The PDK used here is ASAP7 with modified .lib files: the timing, capacitance and power values were changed, while the .lef, .gds and wire RC files are unchanged. All results below are for the modified .lib, and differ from what the original PDK gives.

[config.mk]
export PLATFORM = asap7
export DESIGN_NAME = spatz_issue_queue
export DESIGN_NICKNAME = d
export VERILOG_FILES = /design/src/rtl/spatz_issue_queue.sv
export SDC_FILE = /design/constraint.sdc
export NUM_CORES = 1
export LEC_CHECK = 0
export ABC_AREA = 1
export BUFFER_PORTS_ARGS = -buffer_cell BUFx2_ASAP7_75t_R
export CAP_MARGIN = 20
export CORE_MARGIN = 0.75
export CORE_UTILIZATION = 60
export CORNER = TC
export CTS_CLUSTER_DIAMETER = 10
export CTS_CLUSTER_SIZE = 28
export DETAILED_ROUTE_END_ITERATION = 16
export HOLD_SLACK_MARGIN = 2.0
export PLACE_DENSITY = 0.82
export SYNTH_ARGS = -nofsm -noshare
export SYNTH_HDL_FRONTEND = slang
export SYNTH_SLANG_ARGS = --single-unit
export TC_NLDM_LIB_FILES = /design/modified/asap7sc7p5t_AO_RVT_TT_nldm_211120.lib /design/modified/asap7sc7p5t_INVBUF_RVT_TT_nldm_220122.lib /design/modified/asap7sc7p5t_OA_RVT_TT_nldm_211120.lib /design/modified/asap7sc7p5t_SIMPLE_RVT_TT_nldm_211120.lib /design/modified/asap7sc7p5t_SEQ_RVT_TT_nldm_220123.lib
[constraint.sdc]
# times in ps, capacitances in fF
create_clock -name clk_i -period 571 [get_ports clk_i]
set_input_delay 114.2 -clock clk_i [delete_from_list [all_inputs] [get_ports clk_i]]
set_output_delay 114.2 -clock clk_i [all_outputs]
set_load 0.5 [all_outputs]
[src/rtl/spatz_issue_queue.sv]
// In-order issue queue for decoded vector requests, with a RAW/WAW busy scoreboard over the vector registers.
// Optional macro SPATZ_ISSUE_BYPASS_EN: an empty queue forwards a hazard-free request to issue_* in the same cycle.
module spatz_issue_queue #(
  parameter int unsigned Depth    = 4,
  parameter int unsigned ReqWidth = 64,
  localparam int unsigned NrVRegs = 32,
  localparam int unsigned PtrW    = $clog2(Depth),
  localparam int unsigned CntW    = PtrW + 1
) (
  input  logic                clk_i,
  input  logic                rst_i,
  input  logic                flush_i,
  input  logic                req_valid_i,
  output logic                req_ready_o,
  input  logic [ReqWidth-1:0] req_payload_i,
  input  logic [4:0]          req_vd_i,
  input  logic [4:0]          req_vs1_i,
  input  logic [4:0]          req_vs2_i,
  input  logic                req_use_vd_i,
  input  logic                req_use_vs1_i,
  input  logic                req_use_vs2_i,
  output logic                issue_valid_o,
  input  logic                issue_ready_i,
  output logic [ReqWidth-1:0] issue_payload_o,
  input  logic                rsp_valid_i,
  input  logic [4:0]          rsp_vd_i,
  output logic [NrVRegs-1:0]  busy_o,
  output logic [CntW-1:0]     count_o,
  output logic                sb_err_o
);

  localparam logic [CntW-1:0] DepthC = CntW'(Depth);

  // Handshake: a transfer happens on a cycle where valid and ready are both high at the clock edge;
  // valid never depends on ready, and a presented payload holds until it is taken.

  logic [ReqWidth-1:0] pl_q   [Depth];
  logic [4:0]          vd_q   [Depth];
  logic [4:0]          vs1_q  [Depth];
  logic [4:0]          vs2_q  [Depth];
  logic                uvd_q  [Depth];
  logic                uvs1_q [Depth];
  logic                uvs2_q [Depth];

  logic [PtrW-1:0]    wr_ptr_q, wr_ptr_d;
  logic [PtrW-1:0]    rd_ptr_q, rd_ptr_d;
  logic [CntW-1:0]    count_q, count_d;
  logic [NrVRegs-1:0] busy_q, busy_d;
  logic               sb_err_q, sb_err_d;

  logic               head_hazard;
  logic               head_valid;
  logic               bypass;
  logic               push;
  logic               pop;
  logic [NrVRegs-1:0] set_vec;
  logic [NrVRegs-1:0] clr_vec;

  function automatic logic has_hazard(input logic [NrVRegs-1:0] b,
                                      input logic [4:0] vd, input logic [4:0] vs1,
                                      input logic [4:0] vs2, input logic use_vd,
                                      input logic use_vs1, input logic use_vs2);
    return (use_vs1 && b[vs1]) || (use_vs2 && b[vs2]) || (use_vd && b[vd]);
  endfunction

  always_comb begin
    head_hazard = has_hazard(busy_q, vd_q[rd_ptr_q], vs1_q[rd_ptr_q], vs2_q[rd_ptr_q],
                             uvd_q[rd_ptr_q], uvs1_q[rd_ptr_q], uvs2_q[rd_ptr_q]);
    head_valid  = (count_q != '0) && !head_hazard && !flush_i;
    req_ready_o = !rst_i && (count_q < DepthC) && !flush_i;
`ifdef SPATZ_ISSUE_BYPASS_EN
    bypass = (count_q == '0) && req_valid_i && !flush_i && !rst_i &&
             !has_hazard(busy_q, req_vd_i, req_vs1_i, req_vs2_i,
                         req_use_vd_i, req_use_vs1_i, req_use_vs2_i);
`else
    bypass = 1'b0;
`endif
    issue_valid_o   = head_valid || bypass;
    issue_payload_o = bypass ? req_payload_i : pl_q[rd_ptr_q];
    // A bypassed request that is taken immediately never occupies a slot.
    push = req_valid_i && req_ready_o && !(bypass && issue_ready_i);
    pop  = head_valid && issue_ready_i;
  end

  always_comb begin
    set_vec = '0;
    clr_vec = '0;
    if (pop && uvd_q[rd_ptr_q]) set_vec[vd_q[rd_ptr_q]] = 1'b1;
    if (bypass && issue_ready_i && req_use_vd_i) set_vec[req_vd_i] = 1'b1;
    if (rsp_valid_i && busy_q[rsp_vd_i]) clr_vec[rsp_vd_i] = 1'b1;
    // Clear first, then set, so a new writer wins over a retire of the same vreg.
    busy_d   = (busy_q & ~clr_vec) | set_vec;
    sb_err_d = sb_err_q | (rsp_valid_i && !busy_q[rsp_vd_i]);
  end

  always_comb begin
    wr_ptr_d = wr_ptr_q;
    rd_ptr_d = rd_ptr_q;
    count_d  = count_q;
    if (flush_i) begin
      wr_ptr_d = '0;
      rd_ptr_d = '0;
      count_d  = '0;
    end else begin
      if (push) wr_ptr_d = wr_ptr_q + PtrW'(1);
      if (pop)  rd_ptr_d = rd_ptr_q + PtrW'(1);
      case ({push, pop})
        2'b10:   count_d = count_q + CntW'(1);
        2'b01:   count_d = count_q - CntW'(1);
        default: count_d = count_q;
      endcase
    end
  end

  always_ff @(posedge clk_i or posedge rst_i) begin
    if (rst_i) begin
      wr_ptr_q <= '0;
      rd_ptr_q <= '0;
      count_q  <= '0;
      busy_q   <= '0;
      sb_err_q <= 1'b0;
    end else begin
      wr_ptr_q <= wr_ptr_d;
      rd_ptr_q <= rd_ptr_d;
      count_q  <= count_d;
      busy_q   <= busy_d;
      sb_err_q <= sb_err_d;
    end
  end

  always_ff @(posedge clk_i) begin
    if (push) begin
      pl_q[wr_ptr_q]   <= req_payload_i;
      vd_q[wr_ptr_q]   <= req_vd_i;
      vs1_q[wr_ptr_q]  <= req_vs1_i;
      vs2_q[wr_ptr_q]  <= req_vs2_i;
      uvd_q[wr_ptr_q]  <= req_use_vd_i;
      uvs1_q[wr_ptr_q] <= req_use_vs1_i;
      uvs2_q[wr_ptr_q] <= req_use_vs2_i;
    end
  end

  assign busy_o   = busy_q;
  assign count_o  = count_q;
  assign sb_err_o = sb_err_q;

endmodule

[asap7_excerpts/config.mk]
# From asap7/config.mk (excerpt)
# A value set with ?= is a default, which the design's own settings replace.
export DONT_USE_CELLS          = *x1p*_ASAP7* *xp*_ASAP7*
export DONT_USE_CELLS          += SDF* ICG*
export IO_PLACER_H             ?= M4
export IO_PLACER_V             ?= M5
export PLACE_DENSITY ?= 0.60
export MIN_ROUTING_LAYER       ?= M2
export MIN_CLK_ROUTING_LAYER   ?= M4
export MAX_ROUTING_LAYER       ?= M7
[asap7_excerpts/tech.lef]
# From asap7/lef/asap7_tech_1x_201209.lef (excerpt)
LAYER M2
  TYPE ROUTING ;
  DIRECTION HORIZONTAL ;
  WIDTH 0.018 ;
  PITCH 0.045 0.036 ;
END M2
LAYER M3
  TYPE ROUTING ;
  DIRECTION VERTICAL ;
  PITCH 0.036 ;
  WIDTH 0.018 ;
END M3
LAYER M4
  TYPE ROUTING ;
  DIRECTION HORIZONTAL ;
  PITCH 0.048 ;
  WIDTH 0.024 ;
END M4
LAYER M5
  TYPE ROUTING ;
  DIRECTION VERTICAL ;
  PITCH 0.048 ;
  WIDTH 0.024 ;
END M5
LAYER M6
  TYPE ROUTING ;
  DIRECTION HORIZONTAL ;
  PITCH 0.064 ;
  WIDTH 0.032 ;
END M6
LAYER M7
  TYPE ROUTING ;
  DIRECTION VERTICAL ;
  PITCH 0.064 ;
  WIDTH 0.032 ;
  TYPE ROUTING ;
  DIRECTION VERTICAL ;
END M7
# From asap7/lef/asap7sc7p5t_28_R_1x_220121a.lef (excerpt)
SITE asap7sc7p5t
  CLASS CORE ;
  SIZE 0.054 BY 0.270 ;
END asap7sc7p5t
[asap7_excerpts/setRC.tcl]
# From asap7/setRC.tcl (excerpt)
# kohm/um and fF/um, for estimates until the routed wires are extracted.
set_layer_rc -layer M2 -resistance 4.62311E-02 -capacitance 1.84542E-01
set_layer_rc -layer M3 -resistance 3.63251E-02 -capacitance 1.53955E-01
set_layer_rc -layer M4 -resistance 2.03083E-02 -capacitance 1.89434E-01
set_layer_rc -layer M5 -resistance 1.93005E-02 -capacitance 1.71593E-01
set_layer_rc -layer M6 -resistance 1.18619E-02 -capacitance 1.76146E-01
set_layer_rc -layer M7 -resistance 1.25311E-02 -capacitance 1.47030E-01
set_wire_rc -signal -resistance 3.23151E-02 -capacitance 1.73323E-01
set_wire_rc -clock -resistance 5.13971E-02 -capacitance 1.44549E-01
[asap7_excerpts/modified/cells.lib]
/* modified .lib: these are not the original PDK's values */
/* An excerpt, not the whole library; the values are the modified ones that the flow read. It holds,
   for a selection of cell families, the type with the most total area after synthesis (run 1). Some
   cells of the worst setup path after synthesis (run 1) are included. Delay tables are given for
   some arcs of that path, cut to the rows and columns near its slews and loads. Where several
   tables fit an arc's edges, the slowest sets its delay; tables that set no delay on this path are
   left out. The other tables are samples, cut to their first index points. Units and nominal
   conditions, the same in each file, are given once. Other cells, attributes and tables are
   omitted. */
/* /design/modified/asap7sc7p5t_AO_RVT_TT_nldm_211120.lib (modified) */
library (asap7sc7p5t_AO_RVT_TT_nldm_211120) {
  delay_model : table_lookup;
  capacitive_load_unit (1,ff);
  leakage_power_unit : "1pW";
  time_unit : "1ps";
  voltage_unit : "1V";
  nom_voltage : 0.7;
  lu_table_template (delay_template_7x7_x1) {
    variable_1 : input_net_transition;
    variable_2 : total_output_net_capacitance;
  }
  power_lut_template (power_template_7x7_x1) {
    variable_1 : input_transition_time;
    variable_2 : total_output_net_capacitance;
  }
  cell (AO21x1_ASAP7_75t_R) {
    area : 0.08748;
    leakage_power () {
      value : 141.96;
    }
    pin (Y) {
      direction : output;
      function : "(A1 * A2) + (B)";
      internal_power () {
        related_pin : "B";
        when : "(!A1 * !A2)";
        rise_power (power_template_7x7_x1) {
          index_1 ("5, 10");
          index_2 ("0.72, 1.44, 2.88");
          values ( \
            "0.116233, 0.120895, 0.124712", \
            "0.111449, 0.115848, 0.119805" \
          );
        }
      }
    }
    pin (A1) {
      direction : input;
      capacitance : 0.567145;
      rise_capacitance : 0.567145;
      fall_capacitance : 0.558429;
    }
    pin (A2) {
      direction : input;
      capacitance : 0.58142;
      rise_capacitance : 0.58142;
      fall_capacitance : 0.581002;
    }
    pin (B) {
      direction : input;
      capacitance : 0.582152;
      rise_capacitance : 0.5758;
      fall_capacitance : 0.582152;
    }
  }
  cell (AOI21x1_ASAP7_75t_R) {
    area : 0.11664;
    pin (Y) {
      direction : output;
      function : "(!A1 * !B) + (!A2 * !B)";
      timing () {
        related_pin : "A1";
        timing_sense : negative_unate;
        timing_type : combinational;
        cell_fall (delay_template_7x7_x1) {
          index_1 ("5, 10, 20, 40");
          index_2 ("0.36, 0.72, 1.44");
          values ( \
            "7.13244, 8.24922, 10.4328", \
            "8.75628, 9.88248, 12.0297", \
            "11.2137, 12.6757, 15.3226", \
            "14.3692, 16.4012, 19.9636" \
          );
        }
      }
    }
    pin (A1) {
      direction : input;
      capacitance : 1.13477;
      rise_capacitance : 1.12081;
      fall_capacitance : 1.13477;
    }
    pin (A2) {
      direction : input;
      capacitance : 0.982555;
      rise_capacitance : 0.982555;
      fall_capacitance : 0.981714;
    }
    pin (B) {
      direction : input;
      capacitance : 1.15706;
      rise_capacitance : 1.15706;
      fall_capacitance : 1.15505;
    }
  }
}
/* /design/modified/asap7sc7p5t_INVBUF_RVT_TT_nldm_220122.lib (modified) */
library (asap7sc7p5t_INVBUF_RVT_TT_nldm_211120) {
  lu_table_template (delay_template_7x7_x1) {
    variable_1 : input_net_transition;
    variable_2 : total_output_net_capacitance;
  }
  cell (BUFx2_ASAP7_75t_R) {
    area : 0.0729;
    leakage_power () {
      value : 249.66;
    }
    pin (Y) {
      direction : output;
      function : "A";
    }
    pin (A) {
      direction : input;
      capacitance : 0.534279;
      rise_capacitance : 0.534279;
      fall_capacitance : 0.53423;
    }
  }
  cell (BUFx3_ASAP7_75t_R) {
    area : 0.08748;
    pin (Y) {
      direction : output;
      function : "A";
      timing () {
        related_pin : "A";
        timing_sense : positive_unate;
        timing_type : combinational;
        cell_rise (delay_template_7x7_x1) {
          index_1 ("5, 10, 20, 40");
          index_2 ("5.76, 11.52, 23.04");
          values ( \
            "26.3572, 35.8082, 54.2552", \
            "28.4662, 37.9279, 56.3617", \
            "32.3532, 41.7134, 60.154", \
            "38.7954, 48.2736, 66.6944" \
          );
        }
      }
    }
    pin (A) {
      direction : input;
      capacitance : 0.62959;
      rise_capacitance : 0.62959;
      fall_capacitance : 0.629566;
    }
  }
  cell (INVx1_ASAP7_75t_R) {
    area : 0.04374;
    leakage_power () {
      value : 64.9717;
    }
    pin (Y) {
      direction : output;
      function : "!A";
      timing () {
        related_pin : "A";
        timing_sense : negative_unate;
        timing_type : combinational;
        cell_rise (delay_template_7x7_x1) {
          index_1 ("5, 10, 20");
          index_2 ("0.72, 1.44, 2.88");
          values ( \
            "7.04529, 10.0381, 15.887", \
            "8.87335, 11.8482, 17.6592", \
            "11.8251, 15.574, 21.5879" \
          );
        }
      }
    }
    pin (A) {
      direction : input;
      capacitance : 0.626127;
      rise_capacitance : 0.626127;
      fall_capacitance : 0.625843;
    }
  }
}
/* /design/modified/asap7sc7p5t_OA_RVT_TT_nldm_211120.lib (modified) */
library (asap7sc7p5t_OA_RVT_TT_nldm_211120) {
  lu_table_template (delay_template_7x7_x1) {
    variable_1 : input_net_transition;
    variable_2 : total_output_net_capacitance;
  }
  cell (OAI21x1_ASAP7_75t_R) {
    area : 0.11664;
    leakage_power () {
      value : 175.106;
    }
    pin (Y) {
      direction : output;
      function : "(!A1 * !A2) + (!B)";
      timing () {
        related_pin : "B";
        timing_sense : negative_unate;
        timing_type : combinational;
        when : "(!A1 * A2)";
        cell_fall (delay_template_7x7_x1) {
          index_1 ("20, 40, 80");
          index_2 ("0.72, 1.44");
          values ( \
            "12.0455, 14.5561", \
            "15.4991, 18.8602", \
            "20.0338, 24.58" \
          );
        }
      }
    }
    pin (A1) {
      direction : input;
      capacitance : 1.22364;
      rise_capacitance : 1.22364;
      fall_capacitance : 1.20676;
    }
    pin (A2) {
      direction : input;
      capacitance : 1.04775;
      rise_capacitance : 1.04775;
      fall_capacitance : 1.04766;
    }
    pin (B) {
      direction : input;
      capacitance : 1.37576;
      rise_capacitance : 1.37341;
      fall_capacitance : 1.37576;
    }
  }
}
/* /design/modified/asap7sc7p5t_SIMPLE_RVT_TT_nldm_211120.lib (modified) */
library (asap7sc7p5t_SIMPLE_RVT_TT_nldm_211120) {
  lu_table_template (delay_template_7x7_x1) {
    variable_1 : input_net_transition;
    variable_2 : total_output_net_capacitance;
  }
  power_lut_template (power_template_7x7_x1) {
    variable_1 : input_transition_time;
    variable_2 : total_output_net_capacitance;
  }
  cell (AND2x2_ASAP7_75t_R) {
    area : 0.08748;
    pin (Y) {
      direction : output;
      function : "(A * B)";
      timing () {
        related_pin : "A";
        timing_sense : positive_unate;
        timing_type : combinational;
        cell_rise (delay_template_7x7_x1) {
          index_1 ("5, 10");
          index_2 ("1.44, 2.88, 5.76");
          values ( \
            "15.8935, 18.8242, 23.9161", \
            "16.8842, 19.8061, 24.9176" \
          );
        }
      }
    }
    pin (A) {
      direction : input;
      capacitance : 0.381828;
      rise_capacitance : 0.381828;
      fall_capacitance : 0.371381;
    }
    pin (B) {
      direction : input;
      capacitance : 0.415794;
      rise_capacitance : 0.41556;
      fall_capacitance : 0.415794;
    }
  }
  cell (AND3x1_ASAP7_75t_R) {
    area : 0.08748;
    leakage_power () {
      value : 143.079;
    }
    pin (Y) {
      direction : output;
      function : "(A * B * C)";
    }
    pin (A) {
      direction : input;
      capacitance : 0.465906;
      rise_capacitance : 0.465391;
      fall_capacitance : 0.465906;
    }
    pin (B) {
      direction : input;
      capacitance : 0.436882;
      rise_capacitance : 0.436882;
      fall_capacitance : 0.42747;
    }
    pin (C) {
      direction : input;
      capacitance : 0.436309;
      rise_capacitance : 0.436309;
      fall_capacitance : 0.426029;
    }
  }
  cell (FAx1_ASAP7_75t_R) {
    area : 0.20412;
    leakage_power () {
      value : 292.821;
    }
    pin (CON) {
      direction : output;
      function : "(!A * !B) + (!A * !CI) + (!B * !CI)";
    }
    pin (SN) {
      direction : output;
      function : "(A * B * !CI) + (A * !B * CI) + (!A * B * CI) + (!A * !B * !CI)";
      timing () {
        related_pin : "CI";
        timing_sense : non_unate;
        timing_type : combinational;
        cell_fall (delay_template_7x7_x1) {
          index_1 ("10, 20, 40");
          index_2 ("0.72, 1.44");
          values ( \
            "35.3604, 48.1906", \
            "38.0549, 50.869", \
            "43.9936, 56.6888" \
          );
        }
      }
    }
    pin (A) {
      direction : input;
      capacitance : 1.47984;
      rise_capacitance : 1.47686;
      fall_capacitance : 1.47984;
    }
    pin (B) {
      direction : input;
      capacitance : 1.61734;
      rise_capacitance : 1.61665;
      fall_capacitance : 1.61734;
    }
    pin (CI) {
      direction : input;
      capacitance : 1.21051;
      rise_capacitance : 1.20876;
      fall_capacitance : 1.21051;
    }
  }
  cell (NAND2x1_ASAP7_75t_R) {
    area : 0.08748;
    leakage_power () {
      value : 170.61;
    }
    pin (Y) {
      direction : output;
      function : "(!A) + (!B)";
      timing () {
        related_pin : "A";
        timing_sense : negative_unate;
        timing_type : combinational;
        cell_rise (delay_template_7x7_x1) {
          index_1 ("5, 10");
          index_2 ("0.72, 1.44, 2.88");
          values ( \
            "13.9053, 17.8773, 25.6246", \
            "16.2039, 20.3064, 28.0277" \
          );
        }
      }
    }
    pin (A) {
      direction : input;
      capacitance : 0.831754;
      rise_capacitance : 0.831754;
      fall_capacitance : 0.801336;
    }
    pin (B) {
      direction : input;
      capacitance : 0.831878;
      rise_capacitance : 0.830628;
      fall_capacitance : 0.831878;
    }
  }
  cell (NOR2x1_ASAP7_75t_R) {
    area : 0.08748;
    leakage_power () {
      value : 202.695;
    }
    pin (Y) {
      direction : output;
      function : "(!A * !B)";
      internal_power () {
        related_pin : "B";
        rise_power (power_template_7x7_x1) {
          index_1 ("5, 10");
          index_2 ("0.72, 1.44");
          values ( \
            "0.244047, 0.24883", \
            "0.23631, 0.243669" \
          );
        }
      }
    }
    pin (A) {
      direction : input;
      capacitance : 1.11151;
      rise_capacitance : 1.06975;
      fall_capacitance : 1.11151;
    }
    pin (B) {
      direction : input;
      capacitance : 1.12907;
      rise_capacitance : 1.12907;
      fall_capacitance : 1.12633;
    }
  }
  cell (NOR2x2_ASAP7_75t_R) {
    area : 0.1458;
    pin (Y) {
      direction : output;
      function : "(!A * !B)";
      timing () {
        related_pin : "B";
        timing_sense : negative_unate;
        timing_type : combinational;
        cell_fall (delay_template_7x7_x1) {
          index_1 ("20, 40");
          index_2 ("5.76, 11.52");
          values ( \
            "17.8148, 26.1999", \
            "23.4451, 32.5807" \
          );
        }
      }
    }
    pin (A) {
      direction : input;
      capacitance : 2.14318;
      rise_capacitance : 2.06753;
      fall_capacitance : 2.14318;
    }
    pin (B) {
      direction : input;
      capacitance : 2.27642;
      rise_capacitance : 2.27642;
      fall_capacitance : 2.26831;
    }
  }
  cell (OR4x1_ASAP7_75t_R) {
    area : 0.10206;
    leakage_power () {
      value : 127.911;
    }
    pin (Y) {
      direction : output;
      function : "(A) + (B) + (C) + (D)";
      timing () {
        related_pin : "A";
        timing_sense : positive_unate;
        timing_type : combinational;
        cell_rise (delay_template_7x7_x1) {
          index_1 ("5, 10, 20");
          index_2 ("0.72, 1.44, 2.88");
          values ( \
            "12.4168, 15.2372, 20.5944", \
            "13.9761, 16.7832, 22.1453", \
            "16.6578, 19.4666, 24.8357" \
          );
        }
      }
    }
    pin (A) {
      direction : input;
      capacitance : 0.542519;
      rise_capacitance : 0.542519;
      fall_capacitance : 0.539173;
    }
    pin (B) {
      direction : input;
      capacitance : 0.502188;
      rise_capacitance : 0.492377;
      fall_capacitance : 0.502188;
    }
    pin (C) {
      direction : input;
      capacitance : 0.498477;
      rise_capacitance : 0.488696;
      fall_capacitance : 0.498477;
    }
    pin (D) {
      direction : input;
      capacitance : 0.516181;
      rise_capacitance : 0.504861;
      fall_capacitance : 0.516181;
    }
  }
  cell (TIEHIx1_ASAP7_75t_R) {
    area : 0.04374;
    leakage_power () {
      value : 1.63968;
    }
    pin (H) {
      direction : output;
      function : "1";
    }
  }
  cell (XOR2x2_ASAP7_75t_R) {
    area : 0.16038;
    leakage_power () {
      value : 337.406;
    }
    pin (Y) {
      direction : output;
      function : "(A * !B) + (!A * B)";
      timing () {
        related_pin : "A";
        timing_sense : positive_unate;
        timing_type : combinational;
        when : "!B";
        cell_rise (delay_template_7x7_x1) {
          index_1 ("5, 10, 20");
          index_2 ("1.44, 2.88");
          values ( \
            "24.6371, 28.8155", \
            "25.9273, 30.1028", \
            "28.3196, 32.4756" \
          );
        }
      }
    }
    pin (A) {
      direction : input;
      capacitance : 0.939254;
      rise_capacitance : 0.85593;
      fall_capacitance : 0.939254;
    }
    pin (B) {
      direction : input;
      capacitance : 0.991472;
      rise_capacitance : 0.991472;
      fall_capacitance : 0.983624;
    }
  }
}
/* /design/modified/asap7sc7p5t_SEQ_RVT_TT_nldm_220123.lib (modified) */
library (asap7sc7p5t_SEQ_RVT_TT_nldm_220123) {
  lu_table_template (delay_template_7x7) {
    variable_1 : input_net_transition;
    variable_2 : total_output_net_capacitance;
  }
  power_lut_template (passive_power_template_7x1) {
    variable_1 : input_transition_time;
  }
  cell (DFFASRHQNx1_ASAP7_75t_R) {
    area : 0.37908;
    pin (QN) {
      direction : output;
      function : "IQN";
      timing () {
        related_pin : "CLK";
        timing_sense : non_unate;
        timing_type : rising_edge;
        cell_fall (delay_template_7x7) {
          index_1 ("5, 10, 20");
          index_2 ("1.44, 2.88");
          values ( \
            "79.6422, 92.0861", \
            "82.0053, 94.4552", \
            "86.6072, 99.0595" \
          );
        }
      }
    }
    pin (CLK) {
      direction : input;
      capacitance : 0.36569;
      rise_capacitance : 0.36569;
      fall_capacitance : 0.364266;
    }
    pin (D) {
      direction : input;
      capacitance : 0.443726;
      rise_capacitance : 0.443726;
      fall_capacitance : 0.441416;
    }
    pin (RESETN) {
      direction : input;
      capacitance : 0.584434;
      rise_capacitance : 0.584434;
      fall_capacitance : 0.582486;
    }
    pin (SETN) {
      direction : input;
      capacitance : 0.852766;
      rise_capacitance : 0.85102;
      fall_capacitance : 0.852766;
    }
    ff (IQN,IQNN) {
      clear : "!SETN";
      clocked_on : "CLK";
      next_state : "!D";
      preset : "!RESETN";
    }
  }
  cell (DFFHQNx1_ASAP7_75t_R) {
    area : 0.2916;
    leakage_power () {
      value : 291.766;
    }
    pin (QN) {
      direction : output;
      function : "IQN";
    }
    pin (CLK) {
      direction : input;
      capacitance : 0.375041;
      rise_capacitance : 0.374829;
      fall_capacitance : 0.375041;
      internal_power () {
        when : "(!D * !QN)";
        fall_power (passive_power_template_7x1) {
          index_1 ("5, 10");
          values ( \
            "0.688604, 0.684486" \
          );
        }
      }
    }
    pin (D) {
      direction : input;
      capacitance : 0.441469;
      rise_capacitance : 0.441469;
      fall_capacitance : 0.439008;
    }
    ff (IQN,IQNN) {
      clocked_on : "CLK";
      next_state : "!D";
    }
  }
}
Results with the modified .lib:
# The excerpt's cells in the synthesized netlist (run 1)
# synth_cell_usage
cell_type	count	area_um2
DFFHQNx1	328	95.645
AO21x1	593	51.876
NOR2x1	389	34.030
OAI21x1	160	18.662
DFFASRHQNx1	40	15.163
BUFx2	127	9.258
NAND2x1	103	9.010
AOI21x1	75	8.748
AND3x1	46	4.024
INVx1	84	3.674
BUFx3	20	1.750
NOR2x2	12	1.750
AND2x2	17	1.487
FAx1	1	0.204
OR4x1	2	0.204
XOR2x2	1	0.160
TIEHIx1	1	0.044
types not in the excerpt (18)	144	19.450
total	2143	275.139

# Worst setup path after synthesis (run 1), arc by arc
# OpenSTA, ideal clock, no wires.
# synth_path_start
kind	register to register
launch_clock_arrival_ps	0.0
# synth_path_arcs
cell_type	arc	edge_in_out	input_slew_ps	fanout	output_load_fF	arc_delay_ps	t_out_ps
DFFASRHQNx1	CLK->QN	rise->fall	0.0	1	2.34	85.1	85.1
BUFx12f	A->Y	fall->fall	47.0	8	12.26	38.1	123.2
BUFx12f	A->Y	fall->fall	16.8	10	12.05	27.6	150.8
OAI21x1	A1->Y	fall->rise	15.2	1	2.28	19.1	169.9
NOR2x2	B->Y	rise->fall	31.5	8	10.79	28.7	198.7
BUFx12f	A->Y	fall->fall	37.8	10	11.97	35.4	234.1
OAI21x1	A1->Y	fall->rise	16.1	1	1.12	15.0	249.1
AOI21x1	A1->Y	rise->fall	18.6	1	1.05	13.5	262.5
OAI21x1	A2->Y	fall->rise	20.3	1	0.42	12.5	275.0
AND2x2	B->Y	rise->rise	13.5	1	0.38	15.8	290.8
AND2x2	A->Y	rise->rise	6.0	2	1.40	16.0	306.8
AND2x2	B->Y	rise->rise	9.4	1	1.05	16.1	322.9
OAI21x1	A2->Y	rise->fall	8.2	1	1.11	9.6	332.5
NOR2x1	A->Y	fall->rise	14.1	2	1.25	12.7	345.2
AND4x1	A->Y	rise->rise	15.2	1	0.63	23.0	368.2
BUFx3	A->Y	rise->rise	11.3	6	7.14	31.2	399.4
FAx1	CI->SN	rise->fall	29.9	1	1.13	48.2	447.6
NOR2x1	B->Y	fall->rise	33.4	1	1.37	16.5	464.1
OAI21x1	B->Y	rise->fall	20.3	1	1.38	14.4	478.5
OAI21x1	B->Y	fall->rise	19.4	1	0.44	8.8	487.3
# synth_capture
arrival_ps	487.3
required_ps	531.9
path_slack_ps	44.6

Results with the modified .lib:
==> flow_metrics.tcl, run 1 <==
set metrics [dict create \
    status "finished with violations" \
    violations "slew limit, setup timing" \
    cts_root_buffer "BUFx8" \
    period_minus_slack_ps 630 \
    ys_types 35 \
    final_nets 2394 \
    instances_no_fill 2468 \
    clk_latency_ps 111 \
    die_w_um 22.9 \
    power.switching_w 0.00142 \
    initial_core_util_pct 60.3 \
    post-place-cells 2400 \
    place_hpwl_um 3670 \
    skew_ps 9.84 \
    cts_tree "done" \
    ys_ff_latch 368 \
    grtUsageTotal_pct 12.8 \
    start_kind "register" \
    post-route-period-util_pct 110 \
    fin_util_pct 65.5 \
    finalHoldViolCount 0 \
    rsz0062_at_grt "yes" \
    first_iter_violations 388 \
    total_leakage_power_nw 384 \
    fillCellCount 2335 \
    drive_gt1_share_pct 16.1 \
    p_sw_share_pct 36.7 \
    combPwrFrac_pct 49.7 \
    dr.pass1.iters 4 \
    ant_nets 0 \
    fmax_mhz 1590 \
    setup_viol 57 \
    rr_worst_depth 17 \
    worstHoldPathCells 2 \
    grt_max_degree 143 \
    cp-end-kind "output port" \
    syn_inst 2143 \
    seq_area_frac_synth_pct 40.3 \
    p_per_area_mw_per_mm2 13000 \
    clk_pin_slew_ps 31 \
    report.final.slew_viol_count 92 \
    r2r_setup_slack_ps 35 \
    yosysWarnings 1 \
    row_count 79 \
    peakVddDrop_mv 7.19 \
    gp_congestion 0.610 \
    wire_per_inst_um 2.35 \
    relSlewSlack_pct -66.7 \
    path_class "reg2out" \
    clock_path_buffers 3 \
    via_per_inst 7.85 \
    fin_ws_ps -58.6 \
    die_y_um 22.9 \
    portBuffers 194 \
    drc 0 \
    design.core.area_um2 456 \
    fin_area_um2 299 \
    whs_ps 17.6 \
    dpl-instance-area_um2 285 \
    n_antenna_cell 0 \
    internal-power_w 0.00245 \
    cts-buffers-inserted 19 \
    cpMostUsedCell "OAI21x1" \
    grt_first_pass_wirelength_um 8990 \
    syn-mean-instance-area_um2 0.128 \
    slowest_stage "DFFASRHQNx1" \
    cp_data_arrival_time_ps 515 \
    finalSetupTns_ps -946 \
    syn_area_um2 275 \
    area_delta_synth_final_pct 8.57 \
    h-tree-depth 1 \
    cap_violations 0 \
    cpPeakStageDelay_ps 91 \
    hold_path.class "in2reg" \
    totalWireLength_um 5800 \
    clkSinkCount 368 \
    seq_power_share_pct 39.3 \
    overflow 0 \
    path_cells "BUFx6f -> BUFx12f -> OAI21x1 -> NOR2x2 -> OAI21x1 -> AOI21x1 -> OAI21x1 -> INVx1 -> OAI21x1 -> AOI21x1 -> OAI21x1 -> AND3x4 -> BUFx6f" \
    die_area_um2 525 \
    worstPathRequired_ps 457 \
    grt_pass1_vias 17700 \
    ioPinCount 195 \
    vias 19400 \
    power_frac_clock_pct 11.0 \
    cp_max_fo 8 \
    worst_pin_slew_ps 533 \
]
-- state kept, by name, summed over array words and instances (netlist names) --
register,count
pl_q,256
rd_ptr_q,2
vd_q,20
count_o,3
sb_err_o,1
wr_ptr_q,2
busy_o,32
vs2_q,20
uvs2_q,4
vs1_q,20
uvd_q,4
uvs1_q,4
-- metrics by stage --
stage          power (W)  worst slack (ps)
4_1_cts          0.00380             -71.6
2_1_floorplan    0.00313              44.6
6_report         0.00387             -58.6
5_1_grt          0.00399             -75.4
3_5_place_dp     0.00338             -9.43
3_3_place_gp     0.00336             -6.57
-- power groups by stage --
stage | Sequential, W | Clock [W] | Combinational, W
final | 0.00152 | 0.000425 | 0.00192
after CTS | 0.00152 | 0.000430 | 0.00185
after global placement | 0.00155 | 0 | 0.00180
after floorplan | 0.00154 | 0 | 0.00159
after global routing | 0.00153 | 0.000449 | 0.00201
after detailed placement | 0.00156 | 0 | 0.00182
-- cell families (layout without fill, tap and decap cells) --
logic type	after synthesis	count (layout)	share of synthesized area, %
compound gates	898	898	32.1
simple gates	608	612	19.9
fa+ha+maj	1	1	0.0742
buf+inv	266	390	7.52
xor+xnor	1	1	0.0583
other cells	1	40	0.0159
flops	368	368	40.3
-- worst max-delay path, delay by kind of cell (launching register included) --
| family | cells | cell delay, ps |
|---|---|---|
| AND/OR/NAND/NOR | 2 | 62 |
| buffers and inverters | 4 | 111 |
| AO/OA/AOI/OAI | 7 | 132 |
| flip-flops | 1 | 91 |
-- area by class of cell --
class                   count  area [µm²]  share of cell area [%]
clock inverters             7        1.56                   0.522
multi-input cells        1512         144                    48.4
well taps                 158        4.61                    1.54
clock buffers              24        6.12                    2.05
tie cells                  40        1.75                   0.586
flip-flops and latches    368         111                    37.1
repair inverters            1       0.379                   0.127
repair buffers            264        24.2                    8.09
inverters                  94        4.84                    1.62
-- synth_stat cells --
cell type | instances | area (µm²)
OR4x1 | 2 | 0.204
BUFx4f | 1 | 0.117
BUFx3 | 20 | 1.75
AOI21x1 | 75 | 8.75
BUFx6f | 9 | 1.31
OAI22x1 | 32 | 4.67
BUFx5 | 1 | 0.117
INVx8 | 1 | 0.146
OR2x2 | 1 | 0.0875
NAND2x2 | 1 | 0.146
INVx6 | 2 | 0.233
INVx1 | 84 | 3.67
TIEHIx1 | 1 | 0.0437
OAI21x1 | 160 | 18.7
NOR2x2 | 12 | 1.75
INVx2 | 7 | 0.408
AND3x4 | 1 | 0.204
AND4x1 | 33 | 3.37
OA22x2 | 2 | 0.292
AND2x4 | 1 | 0.146
AND2x2 | 17 | 1.49
BUFx12f | 14 | 3.67
AO21x1 | 593 | 51.9
FAx1 | 1 | 0.204
DFFASRHQNx1 | 40 | 15.2
AND3x1 | 46 | 4.02
NAND2x1 | 103 | 9.01
XOR2x2 | 1 | 0.160
NOR2x1 | 389 | 34.0
NOR3x1 | 2 | 0.321
OA21x2 | 15 | 1.53
AO22x1 | 16 | 2.10
BUFx2 | 127 | 9.26
OA211x2 | 5 | 0.583
DFFHQNx1 | 328 | 95.6
-- layout by cell type (no fill, tap or decap), drive strengths merged --
| master | n |
|---|---|
| AND2 | 18 |
| AND3 | 47 |
| AND4 | 33 |
| AO21 | 593 |
| AO22 | 16 |
| AOI21 | 75 |
| BUF | 288 |
| CKINVDC | 5 |
| DFFASRHQN | 40 |
| DFFHQN | 328 |
| FA | 1 |
| INV | 97 |
| NAND2 | 104 |
| NOR2 | 405 |
| NOR3 | 2 |
| OA21 | 15 |
| OA211 | 5 |
| OA22 | 2 |
| OAI21 | 160 |
| OAI22 | 32 |
| OR2 | 1 |
| OR4 | 2 |
| TIEHI | 40 |
| XOR2 | 1 |
-- timing repair --
item | in CTS | in global routing
setup endpoints to repair | 64 | 57
cloned | 3 | 5
resized for setup | 33 | 36
hold buffers | 0 | 0
pin swaps | 9 | 36
setup buffers | 6 | 23
-- worst paths after layout --
path / from / to
worst max-delay path: rd_ptr_q[0]$_DFFE_PP0P_ / issue_valid_o
worst min-delay path: req_payload_i[33] / pl_q[2][33]$_DFFE_PP_
worst max register to register: rd_ptr_q[0]$_DFFE_PP0P_ / count_o[2]$_DFFE_PP0P_
worst min register to register: busy_o[2]$_DFF_PP0_ / busy_o[2]$_DFF_PP0_
max in group asynchronous: rst_i / busy_o[20]$_DFF_PP0_
min in group asynchronous: rst_i / busy_o[0]$_DFF_PP0_
-- layer usage --
layer  routed length, µm  vias to the layer above  GRT usage, %
M5                   194                        0          2.51
M3                  2820                     1226          25.9
M7                     0                        -             0
M1                     -                     7518             -
M2                  2100                    10500          30.7
M4                   687                      170          3.18
M6                     0                        0             0
Power figures use the tool's default switching activity.
==> inputs of run 2 (changes only) <==
Settings changed: ABC_AREA 1 to default, CORE_UTILIZATION 60 to 54, PLACE_DENSITY 0.82 to 0.78.
Clock period 571 ps to 524 ps, I/O delays scaled along.
Results with the modified .lib:
==> run 2 against run 1 <==
  * The flow finishes with violations (setup timing)
  * Core utilization is 4.3 points lower
  * Clock-buffer cell count is 1 lower
  * Setup slack worse by 48 ps
  * Register-to-register slack got worse by 69 ps
  * Critical endpoint unchanged
  * Largest power group is now registers
==> flow_metrics.tcl, run 2 <==
set metrics [dict create \
    row_count 82 \
    n_antenna_cell 0 \
    clk_latency_ps 111 \
    synth_area_leaders "DFFHQNx1 36%, AO21x1 17%, NOR2x1 11%" \
    grt_max_degree 77 \
    peakVddDrop_mv 4.62 \
    grt_first_pass_wirelength_um 8880 \
    internal-power_w 0.00227 \
    cp_max_fo 13 \
    hold_path.class "in2reg" \
    relSlewSlack_pct 34.7 \
    fin_util_pct 61.2 \
    worstHoldPathCells 2 \
    drc 0 \
    gp_congestion 0.621 \
    final_nets 2449 \
    period_minus_slack_ps 630 \
    total_leakage_power_nw 430 \
    syn-mean-instance-area_um2 0.124 \
    die_y_um 23.7 \
    rr_worst_depth 16 \
    grt_pass1_vias 17400 \
    layout_commonest_cell "AO21x1" \
    totalWireLength_um 5860 \
    ant_nets 0 \
    max_flop_register "pl_q" \
    synth_top_cell_area_share_pct 35.8 \
    status "finished with violations" \
    grtUsageTotal_pct 12.0 \
    path_cells "BUFx6f -> BUFx12f -> INVx11 -> AOI211x1 -> BUFx6f -> OA21x2 -> OA33x2 -> AND3x1 -> AO22x1 -> OR4x1 -> AND4x1 -> BUFx3" \
    ys_ff_latch 368 \
    start_kind "register" \
    whs_endpoint "pl_q[3][55]$_DFFE_PP_" \
    h-tree-depth 1 \
    place_hpwl_um 3780 \
    post-route-period-util_pct 120 \
    seq_area_frac_synth_pct 41.5 \
    wire_per_inst_um 2.32 \
    r2r_setup_slack_ps -33 \
    dr.pass1.iters 4 \
    setup_viol 59 \
    instances_no_fill 2530 \
    finalSetupTns_ps -2338 \
    largest_reg_flops 256 \
    area_delta_synth_final_pct 12.6 \
    fmax_mhz 1590 \
    seq_power_share_pct 49.5 \
    drive_gt1_share_pct 27.7 \
    initial_core_util_pct 54.4 \
    skew_ps 10.8 \
    p_per_area_mw_per_mm2 10600 \
    ys.flop_type "DFFHQNx1" \
    min_from "req_payload_i[55]" \
    ioPinCount 195 \
    cap_violations 0 \
    postSynth.asyncResetShare_pct 10.9 \
    violations "setup timing" \
    portBuffers 194 \
    combPwrFrac_pct 35.0 \
    r2r-start "rd_ptr_q[0]$_DFFE_PP0P_" \
    mostFrequentLayoutCells "521 x AO21x1, 338 x NOR2x1, 328 x DFFHQNx1, 204 x INVx1, 184 x BUFx2" \
    fin_ws_ps -106 \
    finalHoldViolCount 0 \
    design.core.area_um2 491 \
    p_sw_share_pct 28.8 \
    power_frac_clock_pct 15.5 \
    clk_pin_slew_ps 23 \
    fin_area_um2 301 \
    die_area_um2 564 \
    first_iter_violations 650 \
    synth_most_common_cell "AO21x1" \
    clock_path_buffers 3 \
    rr_endpoint "count_o[1]$_DFFE_PP0P_" \
    vias 19100 \
    cp_data_arrival_time_ps 525 \
    path_class "reg2out" \
    worstPathRequired_ps 419 \
    worst_pin_slew_ps 209 \
    rsz0062_at_grt "yes" \
    slowest_stage "DFFASRHQNx1" \
    cpPeakStageDelay_ps 85 \
    yosysWarnings 1 \
    ys_types 37 \
    cp-end-kind "output port" \
    power.switching_w 0.000919 \
    overflow 0 \
    syn_area_um2 267 \
    cts_hold_buf 0 \
    dpl-instance-area_um2 283 \
    die_w_um 23.7 \
    cts_tree "done" \
    cts-buffers-inserted 20 \
    cpMostUsedCell "BUFx6f" \
    cts_root_buffer "BUFx8" \
    syn_inst 2152 \
    clkSinkCount 368 \
    synth.largest_area_cell "DFFHQNx1" \
    ys_top_cells_by_count "522 x AO21x1, 339 x NOR2x1, 328 x DFFHQNx1" \
    post-place-cells 2466 \
    report.final.slew_viol_count 0 \
    via_per_inst 7.57 \
]
## run 2: changes by cell type after synthesis, moves of 68 or more
cell	previous run	this run
AND2x2	17	96
OA211x2	5	106
OAI21x1	160	40
AOI21x1	75	7
AO21x1	593	522
INVx1	84	203
## run 2: how the worst max path moves through the flow
stage / to / from / cells past startpoint / slack, ps
floorplan: count_o[1]$_DFFE_PP0P_ / rd_ptr_q[0]$_DFFE_PP0P_ / 17 / -46
global placement: count_o[1]$_DFFE_PP0P_ / rd_ptr_q[0]$_DFFE_PP0P_ / 15 / -29
detailed placement: count_o[1]$_DFFE_PP0P_ / rd_ptr_q[0]$_DFFE_PP0P_ / 15 / -36
CTS: issue_valid_o / rd_ptr_q[0]$_DFFE_PP0P_ / 12 / -103
global route: issue_valid_o / rd_ptr_q[0]$_DFFE_PP0P_ / 12 / -122
finish: issue_valid_o / rd_ptr_q[0]$_DFFE_PP0P_ / 12 / -106
## run 2: logic make-up (layout without fill, tap and decap cells)
kind of cell | after synthesis | count (layout) | share of synthesized area, %
AOI/OAI and AO/OA | 755 | 755 | 28.1
and+or+nand+nor | 654 | 654 | 21.6
buffers and inverters | 369 | 544 | 8.46
DFF | 368 | 368 | 41.5
xor gates and xnor gates | 4 | 4 | 0.240
adders and majority gates | 1 | 1 | 0.0764
other | 1 | 40 | 0.0164
## run 2: worst max-delay path: cells and delay by family (launching register included)
kind / cells / cell delay (ps)
AOI/OAI and AO/OA: 4 / 116
and+or+nand+nor: 3 / 69
buffers and inverters: 5 / 135
DFF: 1 / 85
## run 2: per-stage QoR
| step | setup WS [ps] | total power [W] | hold slack [ps] |
|---|---|---|---|
| after global routing | -122 | 0.00327 | 9.82 |
| after detailed placement | -36.1 | 0.00266 | 76.8 |
| after global placement | -29.2 | 0.00265 | 76.0 |
| final | -106 | 0.00319 | 12.7 |
| after CTS | -103 | 0.00315 | 10.2 |
| after floorplan | -46.3 | 0.00246 | 73.0 |
## run 2: area by class of cell
type	count	area [µm²]
clock buffer	23	6.65
clock inverter	10	2.03
timing repair inverter	1	0.0437
timing repair buffer	305	30.1
sequential	368	111
inverter	205	9.14
tap	164	4.78
fill	2460	191
tie	40	1.75
multi-input combinational	1414	135
## run 2: layer usage
metal | vias to the layer above | part of all wire [%] | global-route usage, % | wire length [µm]
M7 | - | 0 | 0 | 0
M6 | 0 | 0.034 | 0 | 2
M5 | 4 | 3.5 | 2.72 | 205
M4 | 186 | 13 | 3.41 | 733
M3 | 1348 | 47 | 24.1 | 2740
M2 | 10100 | 37 | 28.6 | 2180
M1 | 7493 | - | - | -
## run 2: power by group through the flow
stage | logic (W) | registers, W | clock network [W]
global route | 0.00117 | 0.00159 | 0.000523
floorplan | 0.000880 | 0.00158 | 0
CTS | 0.00108 | 0.00157 | 0.000500
finish | 0.00112 | 0.00158 | 0.000495
detailed placement | 0.00105 | 0.00161 | 0
global placement | 0.00104 | 0.00161 | 0
## run 2: repair_timing
action,4_1_cts,5_1_grt
pin swaps,10,28
endpoints found under the setup margin,100,100
cloned,8,11
gates resized for setup,46,54
setup buffers,7,5
==> inputs of run 3 (changes only) <==
Settings changed: PLACE_DENSITY 0.78 to 0.81.
Results with the modified .lib:
==> run 3 against run 2 <==
  * The run still ends with setup timing unresolved
  * Global-route usage down 0.26 points
  * Clock power up 3%
  * Setup slack worse by 6.4 ps
  * Non-clock buffer count down 19
  * Via count down 0.43%
  * Sequential share of layout area about the same
  * Worst hold slack worse by 2.3 ps
  * Critical path type unchanged
  * Critical endpoint unchanged
  * Largest power group unchanged
==> flow_metrics.tcl, run 3 (synthesis results as in run 2) <==
set metrics [dict create \
    status "finished with violations" \
    violations "setup timing" \
    h-tree-depth 1 \
    cts_hold_buf 0 \
    n_antenna_cell 0 \
    peakVddDrop_mv 4.77 \
    rr_worst_depth 16 \
    portBuffers 194 \
    grt_first_pass_wirelength_um 8720 \
    first_iter_violations 552 \
    max_flop_register "pl_q" \
    mostFrequentLayoutCells "521 x AO21x1, 338 x NOR2x1, 328 x DFFHQNx1, 204 x INVx1, 169 x BUFx2" \
    die_area_um2 564 \
    crit_buf_inv 4 \
    dr.pass1.iters 4 \
    cp_data_arrival_time_ps 532 \
    cts_root_buffer "BUFx8" \
    cpPeakStageDelay_ps 89 \
    grtUsageTotal_pct 11.8 \
    skew_ps 12.9 \
    row_count 82 \
    slowest_stage "DFFASRHQNx1" \
    relSlewSlack_pct 14.5 \
    period_minus_slack_ps 637 \
    place_hpwl_um 3730 \
    start_kind "register" \
    overflow 0 \
    worst_pin_slew_ps 274 \
    finalHoldViolCount 0 \
    ioPinCount 195 \
    cap_violations 0 \
    fmax_mhz 1570 \
    critPathTopFamily "compound AO/OA/AOI/OAI gates" \
    totalWireLength_um 5700 \
    finalSetupTns_ps -3173 \
    grt_max_degree 137 \
    worstPathRequired_ps 419 \
    vias 19100 \
    path_class "reg2out" \
    rsz0062_at_grt "yes" \
    cp_max_fo 6 \
    largest_reg_flops 256 \
    die_w_um 23.7 \
    layout_commonest_cell "AO21x1" \
    area_delta_synth_final_pct 12.7 \
    final_nets 2430 \
    clkSinkCount 368 \
    die_y_um 23.7 \
    drc 0 \
    worstHoldPathCells 2 \
    clock_path_buffers 3 \
    drive_gt1_share_pct 28.7 \
    clk_pin_slew_ps 24 \
    initial_core_util_pct 54.4 \
    p_per_area_mw_per_mm2 10700 \
    hold_path.class "in2reg" \
    cts-buffers-inserted 20 \
    report.final.slew_viol_count 0 \
    path_cells "BUFx3 -> BUFx6f -> NAND2x2 -> OA211x2 -> BUFx6f -> OR3x1 -> OA21x2 -> OA222x2 -> AO21x1 -> OR4x1 -> AND4x1 -> BUFx3" \
    ant_nets 0 \
    grt_pass1_vias 17400 \
    total_leakage_power_nw 423 \
    wire_per_inst_um 2.27 \
    gp_congestion 0.616 \
    clk_latency_ps 115 \
    design.core.area_um2 491 \
    crit_cells 12 \
    cts_tree "done" \
    setup_viol 91 \
    place_ws_ps -40.0 \
    via_per_inst 7.59 \
    fin_ws_ps -113 \
    cp-end-kind "output port" \
    post-route-period-util_pct 121 \
]
==> run 3: changes by cell type in the layout (fill, tap and decap cells not counted), sizes merged <==
cell,delta
BUF,-17
INV,-2
CKINVDC,+1
==> run 3: worst paths after layout <==
kind | startpoint | end | slack (ps)
max | rd_ptr_q[0]$_DFFE_PP0P_ | issue_valid_o | -113
min | req_payload_i[38] | pl_q[1][38]$_DFFE_PP_ | 10
max reg2reg | rd_ptr_q[0]$_DFFE_PP0P_ | count_o[1]$_DFFE_PP0P_ | -48
min reg2reg | sb_err_o$_DFF_PP0_ | sb_err_o$_DFF_PP0_ | 78
max in group asynchronous | rst_i | busy_o[0]$_DFF_PP0_ | 453
min in group asynchronous | rst_i | count_o[0]$_DFFE_PP0P_ | 24
==> run 3: layer usage <==
layer / routed length [µm] / global-route usage [%]
M3: 2760 / 24.0
M6: 1 / 0
M7: 0 / 0
M4: 651 / 2.88
M2: 2060 / 27.4
M5: 232 / 3.19
==> run 3: metrics by stage <==
| stage | power (W) | std cells | area, µm² | hold slack (ps) | utilization [%] |
|---|---|---|---|---|---|
| after floorplan | 0.00246 | 2191 | 269 | 73.0 | - |
| after detailed placement | 0.00267 | 2456 | 283 | 78.2 | 57.6 |
| final | 0.00322 | 2512 | 301 | 10.5 | 61.3 |
| after CTS | 0.00316 | 2494 | 293 | 7.03 | 59.6 |
| after global routing | 0.00330 | 2512 | 301 | 4.79 | 61.3 |
| after global placement | 0.00265 | 2456 | 283 | 77.0 | 57.6 |
==> run 3: area by class of cell <==
class / count / area [µm²]
fillers: 2460 / 190
inverters: 205 / 9.10
multi-input cells: 1414 / 138
repair buffers: 286 / 27.6
repair inverters: 1 / 0.0875
clock inverters: 9 / 2.19
tie cells: 40 / 1.75
flip-flops and latches: 368 / 111
clock buffers: 25 / 7.01
well taps: 164 / 4.78
==> run 3: power breakdown <==
part | internal [W] | leakage (nW) | switching (W) | total [W]
registers | 0.00140 | 102 | 0.000180 | 0.00158
logic | 0.000652 | 299 | 0.000474 | 0.00113
clock network | 0.000233 | 22.2 | 0.000276 | 0.000509
==> run 3: timing repair <==
action / 4_1_cts / 5_1_grt
setup endpoints to repair: 100 / 100
resized for setup: 21 / 133
setup buffers: 1 / 12
pin swaps: 1 / 74
cloned: 3 / 6
